## config.mk

```make
export PLATFORM = ihp-sg13g2
export DESIGN_NAME = led_pwm_engine
export DESIGN_NICKNAME = d
export VERILOG_FILES = /design/src/rtl/led_pwm_engine.sv
export SDC_FILE = /design/constraint.sdc
export NUM_CORES = 1
export LEC_CHECK = 0
export ABC_AREA = 1
export BUFFER_PORTS_ARGS = -buffer_cell sg13g2_buf_2
export CAP_MARGIN = 20
export CELL_PAD_IN_SITES_DETAIL_PLACEMENT = 1
export CELL_PAD_IN_SITES_GLOBAL_PLACEMENT = 2
export CORE_ASPECT_RATIO = 2
export CORE_MARGIN = 24
export CORE_UTILIZATION = 43
export CTS_CLUSTER_SIZE = 8
export DETAILED_ROUTE_END_ITERATION = 16
export PLACE_DENSITY = 0.93
export REMOVE_ABC_BUFFERS = 1
export SYNTH_ARGS = -nofsm -noshare
export SYNTH_HDL_FRONTEND = slang
export SYNTH_SLANG_ARGS = --single-unit
```

## constraint.sdc

```tcl
create_clock -name clk -period 3.74 [get_ports clk]
set_input_delay 0.561 -clock clk [delete_from_list [all_inputs] [get_ports clk]]
set_output_delay 0.561 -clock clk [all_outputs]
set_load 0.05 [all_outputs]
```

## src/rtl/led_pwm_engine.sv

```systemverilog
// Multi-channel LED PWM driver with a single pending config slot applied at period boundaries.
// Define LED_PWM_BREATHE_EN to build the hardware breathe ramp for mode 11.
module led_pwm_engine #(
  parameter int CHANNELS = 3,
  parameter int PWM_BITS = 8,
  parameter int DIV      = 188,
  localparam int CH_W    = (CHANNELS > 1) ? $clog2(CHANNELS) : 1,
  localparam int PS_W    = (DIV > 1) ? $clog2(DIV) : 1
) (
  input  logic                clk,
  input  logic                rst_n,
  input  logic                cfg_valid,
  output logic                cfg_ready,
  input  logic [CH_W-1:0]     cfg_ch,
  input  logic [1:0]          cfg_mode,
  input  logic [PWM_BITS-1:0] cfg_duty,
  output logic [CHANNELS-1:0] led,
  output logic                period_strobe
);

  typedef enum logic [1:0] {
    MODE_OFF     = 2'b00,
    MODE_ON      = 2'b01,
    MODE_PWM     = 2'b10,
    MODE_BREATHE = 2'b11
  } mode_e;

  localparam logic [PWM_BITS-1:0] LEVEL_MAX = '1;
  localparam logic [PS_W-1:0]     PS_LAST   = PS_W'(DIV - 1);

  logic [PS_W-1:0]     prescaler;
  logic [PWM_BITS-1:0] pwm_cnt;
  logic                tick;
  logic                boundary;

  logic                slot_full;
  logic [CH_W-1:0]     slot_ch;
  mode_e               slot_mode;
  logic [PWM_BITS-1:0] slot_duty;

  mode_e               mode  [CHANNELS];
  logic [PWM_BITS-1:0] level [CHANNELS];
  logic [CHANNELS-1:0] load_hit;
  logic [CHANNELS-1:0] led_next;

  assign tick      = (prescaler == PS_LAST);
  assign boundary  = tick && (pwm_cnt == LEVEL_MAX);
  assign cfg_ready = !slot_full;

  always_ff @(posedge clk or negedge rst_n) begin
    if (!rst_n) begin
      prescaler     <= '0;
      pwm_cnt       <= '0;
      period_strobe <= 1'b0;
    end else begin
      prescaler     <= tick ? '0 : prescaler + 1'b1;
      if (tick) pwm_cnt <= pwm_cnt + 1'b1;
      period_strobe <= boundary;
    end
  end

  // A transfer needs an empty slot, so it can never collide with the boundary drain.
  always_ff @(posedge clk or negedge rst_n) begin
    if (!rst_n) begin
      slot_full <= 1'b0;
      slot_ch   <= '0;
      slot_mode <= MODE_OFF;
      slot_duty <= '0;
    end else if (cfg_valid && cfg_ready) begin
      slot_full <= 1'b1;
      slot_ch   <= cfg_ch;
      slot_mode <= mode_e'(cfg_mode);
      slot_duty <= cfg_duty;
    end else if (boundary) begin
      slot_full <= 1'b0;
    end
  end

  // An out-of-range slot_ch matches no channel and is simply drained.
  always_comb begin
    load_hit = '0;
    for (int i = 0; i < CHANNELS; i++)
      load_hit[i] = boundary && slot_full && (slot_ch == CH_W'(i));
  end

`ifdef LED_PWM_BREATHE_EN
  logic [CHANNELS-1:0] dir;
  logic [PWM_BITS-1:0] ramp_level [CHANNELS];

  always_comb begin
    for (int i = 0; i < CHANNELS; i++)
      ramp_level[i] = dir[i] ? level[i] + 1'b1 : level[i] - 1'b1;
  end

  // Direction reverses as the ramp reaches either end, so the level never wraps.
  always_ff @(posedge clk or negedge rst_n) begin
    if (!rst_n) begin
      dir <= '1;
    end else begin
      for (int i = 0; i < CHANNELS; i++) begin
        if (load_hit[i]) begin
          dir[i] <= (slot_duty != LEVEL_MAX);
        end else if (boundary && mode[i] == MODE_BREATHE) begin
          if (dir[i] && ramp_level[i] == LEVEL_MAX) dir[i] <= 1'b0;
          else if (!dir[i] && ramp_level[i] == '0) dir[i] <= 1'b1;
        end
      end
    end
  end
`endif

  always_ff @(posedge clk or negedge rst_n) begin
    if (!rst_n) begin
      for (int i = 0; i < CHANNELS; i++) begin
        mode[i]  <= MODE_OFF;
        level[i] <= '0;
      end
    end else begin
      for (int i = 0; i < CHANNELS; i++) begin
        if (load_hit[i]) begin
          mode[i]  <= slot_mode;
          level[i] <= slot_duty;
        end
`ifdef LED_PWM_BREATHE_EN
        else if (boundary && mode[i] == MODE_BREATHE) begin
          level[i] <= ramp_level[i];
        end
`endif
      end
    end
  end

  // Without the breathe build, mode 11 falls into the PWM compare path.
  always_comb begin
    led_next = '0;
    for (int i = 0; i < CHANNELS; i++) begin
      case (mode[i])
        MODE_OFF: led_next[i] = 1'b0;
        MODE_ON:  led_next[i] = 1'b1;
        default:  led_next[i] = (pwm_cnt < level[i]);
      endcase
    end
  end

  always_ff @(posedge clk or negedge rst_n) begin
    if (!rst_n) led <= '0;
    else        led <= led_next;
  end

endmodule

```

==> flow_metrics.py, run 1 <==
metrics = {
    "placed_design": {
        "dpl.hpwl_um": 7160,
        "placedInstanceArea_mm2": 0.00550,
        "placement.io_buffers": 19,
        "routabilityCongestion": 0.476,
    },
    "critical_path": {
        "cp_data_required_time_ns": 3.89,
        "critPathMaxFanout": 6,
        "slowest_stage_cell_on_the_critical_path": "nand4_1",
        "worst_ep_arrival_time_ns": 2.13,
        "timing.setup.critical_path_class": "flip-flop to flip-flop",
        "crit_path_cell_trace": "inv_1 > nor3_1 > nand4_1 > nor3_2 > buf_1 > nand2_1 > buf_1 > buf_1 > o21ai_1",
        "cp_slowest_stage_delay_ns": 0.34,
        "cp-end-kind": "flip-flop",
        "critPathMostFrequentCell": "buf_1",
        "worstSetupStartpointType": "flip-flop",
    },
    "cells_and_area": {
        "ff_latch_area_mm2": 0.00309,
        "multiInputGateArea_mm2": 0.00183,
        "layout-drive-gt1-share_pct": 10.1,
        "final.fill_count": 780,
        "antenna_cells": 0,
        "finish.instance_area_mm2": 0.00626,
        "areaGrowthSynthToFinish_pct": 19.3,
        "nNetsFinal": 392,
    },
    "timing": {
        "grt_setup_unrepaired": "false",
        "fin_tns_setup_ns": 0,
        "finalWorstPathRequiredPeriod_ns": 1.98,
        "finalHoldViolCount": 0,
        "slew-limit-headroom_pct": 87.1,
        "period_share_pct": 53.0,
        "maxSlewViolCount": 0,
        "clock_skew_ns": 0.00765,
        "drv_fanout": 1,
        "worst_hold_slack_ns": 0.270,
        "tightestPinTransition_ns": 0.324,
        "setup_viol": 0,
        "max_clock_freq_mhz": 505,
    },
    "synthesis": {
        "postSynthRegisterBits": 63,
        "ys_types": 19,
        "synthCells": 326,
        "synth.cell_area_mm2": 0.00524,
        "seq_area_frac_synth_pct": 58.9,
        "syn-mean-instance-area_um2": 16.1,
        "yosys_warnings": 1,
    },
    "detailed_routing": {
        "detailroute.via_count": 2256,
        "route.antenna.remaining_nets": 0,
        "avgViaCountPerCell": 6.00,
        "routed_wire_length_per_instance_um": 24.6,
        "wl_metal2_um": 5860,
        "drt_iter0_drc": 127,
        "detail_route.wirelength_um": 9260,
        "metal4_length_um": 321,
        "drc": 0,
        "first_pass_iters": 4,
        "route.metal3.wl_um": 3070,
    },
    "clocking": {
        "cts_sinks": 63,
        "cts_made_buffers": 17,
        "clock_tree_root_buffer_cell": "buf_8",
        "htree_num_levels": 4,
        "worst_skew_late_latency_ns": 0.29,
        "clk_pin_slew_ns": 0.03,
        "post_cts_resize_count": 0,
        "post-cts-setup-buffer-count": 0,
        "ctsHoldBuffers": 0,
        "clock_tree_from_tritoncts": "built",
        "cts_buffer_depth": 2,
    },
    "power": {
        "p_leak_nw": 347,
        "p_per_area_mw_per_mm2": 284,
        "max-vdd-ir-drop_v": 0.00158,
    },
    "run_status": {
        "status": "finished, violations left",
        "violations": "max-fanout violations",
    },
    "global_route": {
        "grt.overflow.total": 0,
        "grt_max_degree": 17,
        "first_global_vias": 2328,
        "grt_pass1_wl_um": 15100,
        "number_of_antenna_violations_at_the_first_check_in_global_routing": 0,
        "grt.total_usage_pct": 5.43,
    },
    "run": {
        "max_cap_violations": 0,
    },
    "floorplanning": {
        "floorplan.io_pins": 20,
        "core_mm2": 0.0118,
        "initial_utilization_pct": 44.6,
        "die_w_um": 126,
        "well_tap_count": 0,
        "fp.dieH_um": 204,
        "num_rows": 40,
        "die-area_mm2": 0.0257,
    },
    "hold_path": {
        "hold_path_class": "flip-flop to flip-flop",
    },
}
==> where the power goes <==
part           switching (mW)  internal (mW)
Clock                   0.233          0.639
Sequential                  0          0.888
Combinational          0.0100        0.00510
Total                   0.243           1.53
==> stage by stage <==
stage	total power [mW]	setup WS [ns]	utilization [%]	instances
after detailed placement	0.910	1.82	46.8	358
after floorplan	0.896	1.81	-	314
after global routing	1.82	1.54	53.2	376
after CTS	1.79	1.75	53.2	376
final	1.78	1.76	53.2	376
after global placement	0.910	1.91	46.8	358
==> worst paths after layout <==
| path | start | endpoint | slack (ns) | depth (start not counted) |
|---|---|---|---|---|
| worst max-delay path | pwm_cnt[2] | mode[1] | 1.76 | 9 |
| max in group asynchronous | rst_n | level[6] | 2.46 | 4 |
| worst max register to register | pwm_cnt[2] | mode[1] | 1.76 | 9 |
| worst min-delay path | prescaler[0] | prescaler[0] | 0.27 | 1 |
| min in group asynchronous | rst_n | pwm_cnt[1] | 0.52 | 1 |
| worst min register to register | prescaler[0] | prescaler[0] | 0.27 | 1 |
==> critical path: cells and delay by family (launching register included) <==
family	cells	cell delay, ns
compound gates	1	0.12
buf+inv	4	0.59
flops	1	0.23
simple gates	4	0.90
==> cell usage after synthesis, drive strengths merged <==
master / count / area, µm²
inv: 42 / 229
nand2: 78 / 566
nor2b: 5 / 45.4
a21oi: 19 / 172
nand4: 21 / 229
nand3: 3 / 27.2
a22oi: 15 / 163
nor3: 8 / 79.8
buf: 12 / 94.3
nand2b: 8 / 72.6
dfrbpq: 63 / 3090
o21ai: 19 / 172
xor2: 3 / 43.5
and3: 1 / 12.7
nor2: 24 / 178
xnor2: 5 / 72.6
==> cell type report <==
class | instances | area share [%]
clock buffers | 17 | 12.0
multi-input cells | 209 | 29.3
repair buffers | 44 | 5.65
clock inverters | 1 | 0.0870
flip-flops and latches | 63 | 49.3
inverters | 42 | 3.65
==> layout by cell type (no fill, tap or decap), drive strengths merged, types with 15 or more instances in the layout <==
| master | n |
|---|---|
| inv | 43 |
| a21oi | 19 |
| nand4 | 21 |
| nand2 | 78 |
| buf | 61 |
| nor2 | 24 |
| o21ai | 19 |
| a22oi | 15 |
| dfrbpq | 63 |
==> sequential cells by signal (all words and copies together) (netlist names), 2 cells and up <==
signal and count:
led 3, level 24, mode 6, prescaler 8, pwm_cnt 8, slot_ch 2
slot_duty 8, slot_mode 2
==> logic make-up after synthesis <==
| family | after synthesis | share of synthesized area (%) |
|---|---|---|
| compound gates | 53 | 9.68 |
| xor+xnor | 8 | 2.21 |
| flops | 63 | 58.9 |
| buf+inv | 54 | 6.16 |
| simple gates | 148 | 23.1 |
==> layer usage <==
metal / GRT usage, % / share of wire (%) / vias up
Metal3: 6.36 / 33 / 40
Metal5: 0 / 0 / -
Metal1: - / - / 1224
Metal4: 0 / 3.5 / 0
Metal2: 16.5 / 63 / 992
(Power assumes the default switching activity.)
==> run 2, diff against run 1 <==
Settings changed: ABC_AREA 1 to 0, PLACE_DENSITY 0.93 to 0.87.
Clock period 3.74 ns to 2 ns, I/O delays scaled along.
==> run 2 against run 1 <==
The run still ends with max-fanout violations unresolved. Via count shrank 13%. Sequential power grew 93%. Core utilization shrank 0.42 points. Clock power grew 87%. Sequential share of layout area grew 0.39 points. First-iteration DRC count shrank 11%. Total power grew 91%. Area after synthesis shrank 0.28%. Largest cell class unchanged. Largest power group unchanged. Highest routed layer unchanged.
==> flow_metrics.py, run 2 <==
metrics = {
    "cells_and_area": {
        "number_of_flip_flops_in_the_largest_register": 24,
        "layout_commonest_cell": "dfrbpq_1",
        "max_flop_register": "level",
        "finish.instance_area_mm2": 0.00621,
        "final.fill_count": 728,
        "layout-drive-gt1-share_pct": 13.7,
        "antenna_cells": 0,
        "most-common-layout-cells": "63 x dfrbpq_1, 42 x mux2_1, 19 x buf_2",
        "areaGrowthSynthToFinish_pct": 18.7,
        "nNetsFinal": 315,
    },
    "critical_path": {
        "cp-end-kind": "flip-flop",
        "timing.setup.critical_path_class": "flip-flop to flip-flop",
        "timing.reg2reg.worst_path_depth": 6,
        "critPathMaxFanout": 6,
        "worst_ep_arrival_time_ns": 1.80,
        "worstSetupStartpointType": "flip-flop",
        "cp_data_required_time_ns": 2.17,
    },
    "power": {
        "p_leak_nw": 363,
        "max-vdd-ir-drop_v": 0.00324,
        "p_per_area_mw_per_mm2": 545,
    },
    "detailed_routing": {
        "route.antenna.remaining_nets": 0,
        "detailroute.via_count": 1957,
        "drc": 0,
        "avgViaCountPerCell": 6.55,
        "first_pass_iters": 4,
        "routed_wire_length_per_instance_um": 30.7,
        "detail_route.wirelength_um": 9180,
        "drt_iter0_drc": 113,
    },
    "global_route": {
        "grt.total_usage_pct": 5.39,
        "first_global_vias": 2085,
        "grt_max_degree": 17,
        "grt_pass1_wl_um": 14600,
        "grt.overflow.total": 0,
        "number_of_antenna_violations_at_the_first_check_in_global_routing": 0,
    },
    "floorplanning": {
        "initial_utilization_pct": 44.5,
        "core_mm2": 0.0118,
        "floorplan.io_pins": 20,
        "fp.dieH_um": 204,
        "well_tap_count": 0,
        "num_rows": 40,
        "die-area_mm2": 0.0257,
        "die_w_um": 126,
    },
    "clocking": {
        "ctsHoldBuffers": 0,
        "post_cts_resize_count": 0,
        "clock_tree_root_buffer_cell": "buf_8",
        "htree_num_levels": 4,
        "clk_pin_slew_ns": 0.03,
        "clock_tree_from_tritoncts": "built",
        "cts_sinks": 63,
        "post-cts-setup-buffer-count": 0,
        "cts_buffer_depth": 2,
        "worst_skew_late_latency_ns": 0.29,
        "cts_made_buffers": 17,
    },
    "timing": {
        "grt_setup_unrepaired": "false",
        "period_share_pct": 81.7,
        "finalWorstPathRequiredPeriod_ns": 1.63,
        "clock_skew_ns": 0.0101,
        "maxSlewViolCount": 0,
        "tightestPinTransition_ns": 0.301,
        "setup_viol": 0,
        "max_clock_freq_mhz": 612,
        "slew-limit-headroom_pct": 88.0,
        "finalHoldViolCount": 0,
        "drv_fanout": 1,
        "fin_tns_setup_ns": 0,
        "worst_hold_slack_ns": 0.182,
    },
    "placed_design": {
        "dpl.hpwl_um": 6900,
        "placedInstanceArea_mm2": 0.00545,
        "routabilityCongestion": 0.469,
        "placement.io_buffers": 19,
    },
    "synthesis": {
        "synth_top_area_cell": "dfrbpq_1",
        "seq_area_frac_synth_pct": 59.0,
        "synth_top_area_share_pct": 59.0,
        "post-synth-top-count-cell": "dfrbpq_1",
        "synth.top_cells.by_area": "dfrbpq_1 59%, mux2_1 15%, nor2b_1 3.1%",
        "yosys_warnings": 1,
        "synthCells": 252,
        "synth.cell_area_mm2": 0.00523,
        "dominantRegCellSynth": "dfrbpq_1",
        "syn-mean-instance-area_um2": 20.8,
        "postSynthRegisterBits": 63,
        "synth.top_cells.by_count": "63 x dfrbpq_1, 42 x mux2_1, 18 x nor2b_1",
        "ys_types": 27,
    },
    "hold_path": {
        "hold_path_class": "primary input to flip-flop",
        "min_delay_path_depth": 3,
    },
    "run_status": {
        "violations": "max-fanout violations",
        "status": "finished, violations left",
    },
    "run": {
        "max_cap_violations": 0,
    },
}
## run 2: cell types whose count changed after synthesis, sizes merged, moves of 3 or more
cell	previous run	this run
nor2b	5	18
nand2b	8	13
nand4	21	0
a21oi	19	5
a221oi	0	3
inv	42	16
o21ai	19	16
a22oi	15	6
buf	12	8
nand2	78	10
nor2	24	14
nand3	3	6
nor4	0	7
mux2	0	42
## run 2: stage by stage
step	power [mW]	utilization [%]	std cells	setup slack [ns]
floorplan	1.73	-	244	0.634
global placement	1.76	46.4	281	0.411
detailed placement	1.77	46.4	281	0.368
CTS	3.41	52.8	299	0.353
global route	3.46	52.8	299	0.221
finish	3.39	52.8	299	0.365
## run 2: path summary, 6_finish.rpt
| check | from | end | slack (ns) |
|---|---|---|---|
| setup reg to reg | prescaler[4] | level[12] | 0.37 |
| setup / recovery | prescaler[4] | level[12] | 0.37 |
| hold reg to reg | prescaler[6] | prescaler[6] | 0.31 |
| max in group asynchronous | rst_n | pwm_cnt[5] | 1.23 |
| min in group asynchronous | rst_n | period_strobe | 0.24 |
| hold / removal | cfg_valid | slot_full | 0.18 |
## run 2: kinds of logic after synthesis
logic type      share of synthesized area, %
xor+xnor                                3.05
flops                                   59.0
buf+inv                                 3.16
simple gates                            14.5
mux                                     14.6
compound gates                          5.72
## run 2: worst max-delay path: stages (launching register included)
cell and delay (ns):
dfrbpq_1 0.22, nand2_1 0.15, nor3_1 0.25, and3_2 0.22, nand3b_1 0.28, buf_1 0.23
mux2_1 0.17
## run 2: where the power goes
| group | internal, mW | switching, mW |
|---|---|---|
| registers | 1.71 | 0.00844 |
| logic | 0.0161 | 0.0213 |
| clock network | 1.19 | 0.439 |
## run 2: final cells by class
class | instances | area, µm² | share of cell area (%)
Timing Repair Buffer | 37 | 303 | 4.88
Inverter | 16 | 87.1 | 1.40
Clock buffer | 17 | 749 | 12.1
Clock inverter | 1 | 5.44 | 0.0877
Sequential cell | 63 | 3090 | 49.7
Multi-Input combinational cell | 165 | 1980 | 31.9
## run 2: routing by layer
metal	global-route usage [%]	routed length (µm)
Metal5	0	0
Metal4	0.233	156
Metal3	6.64	3050
Metal2	15.7	5970
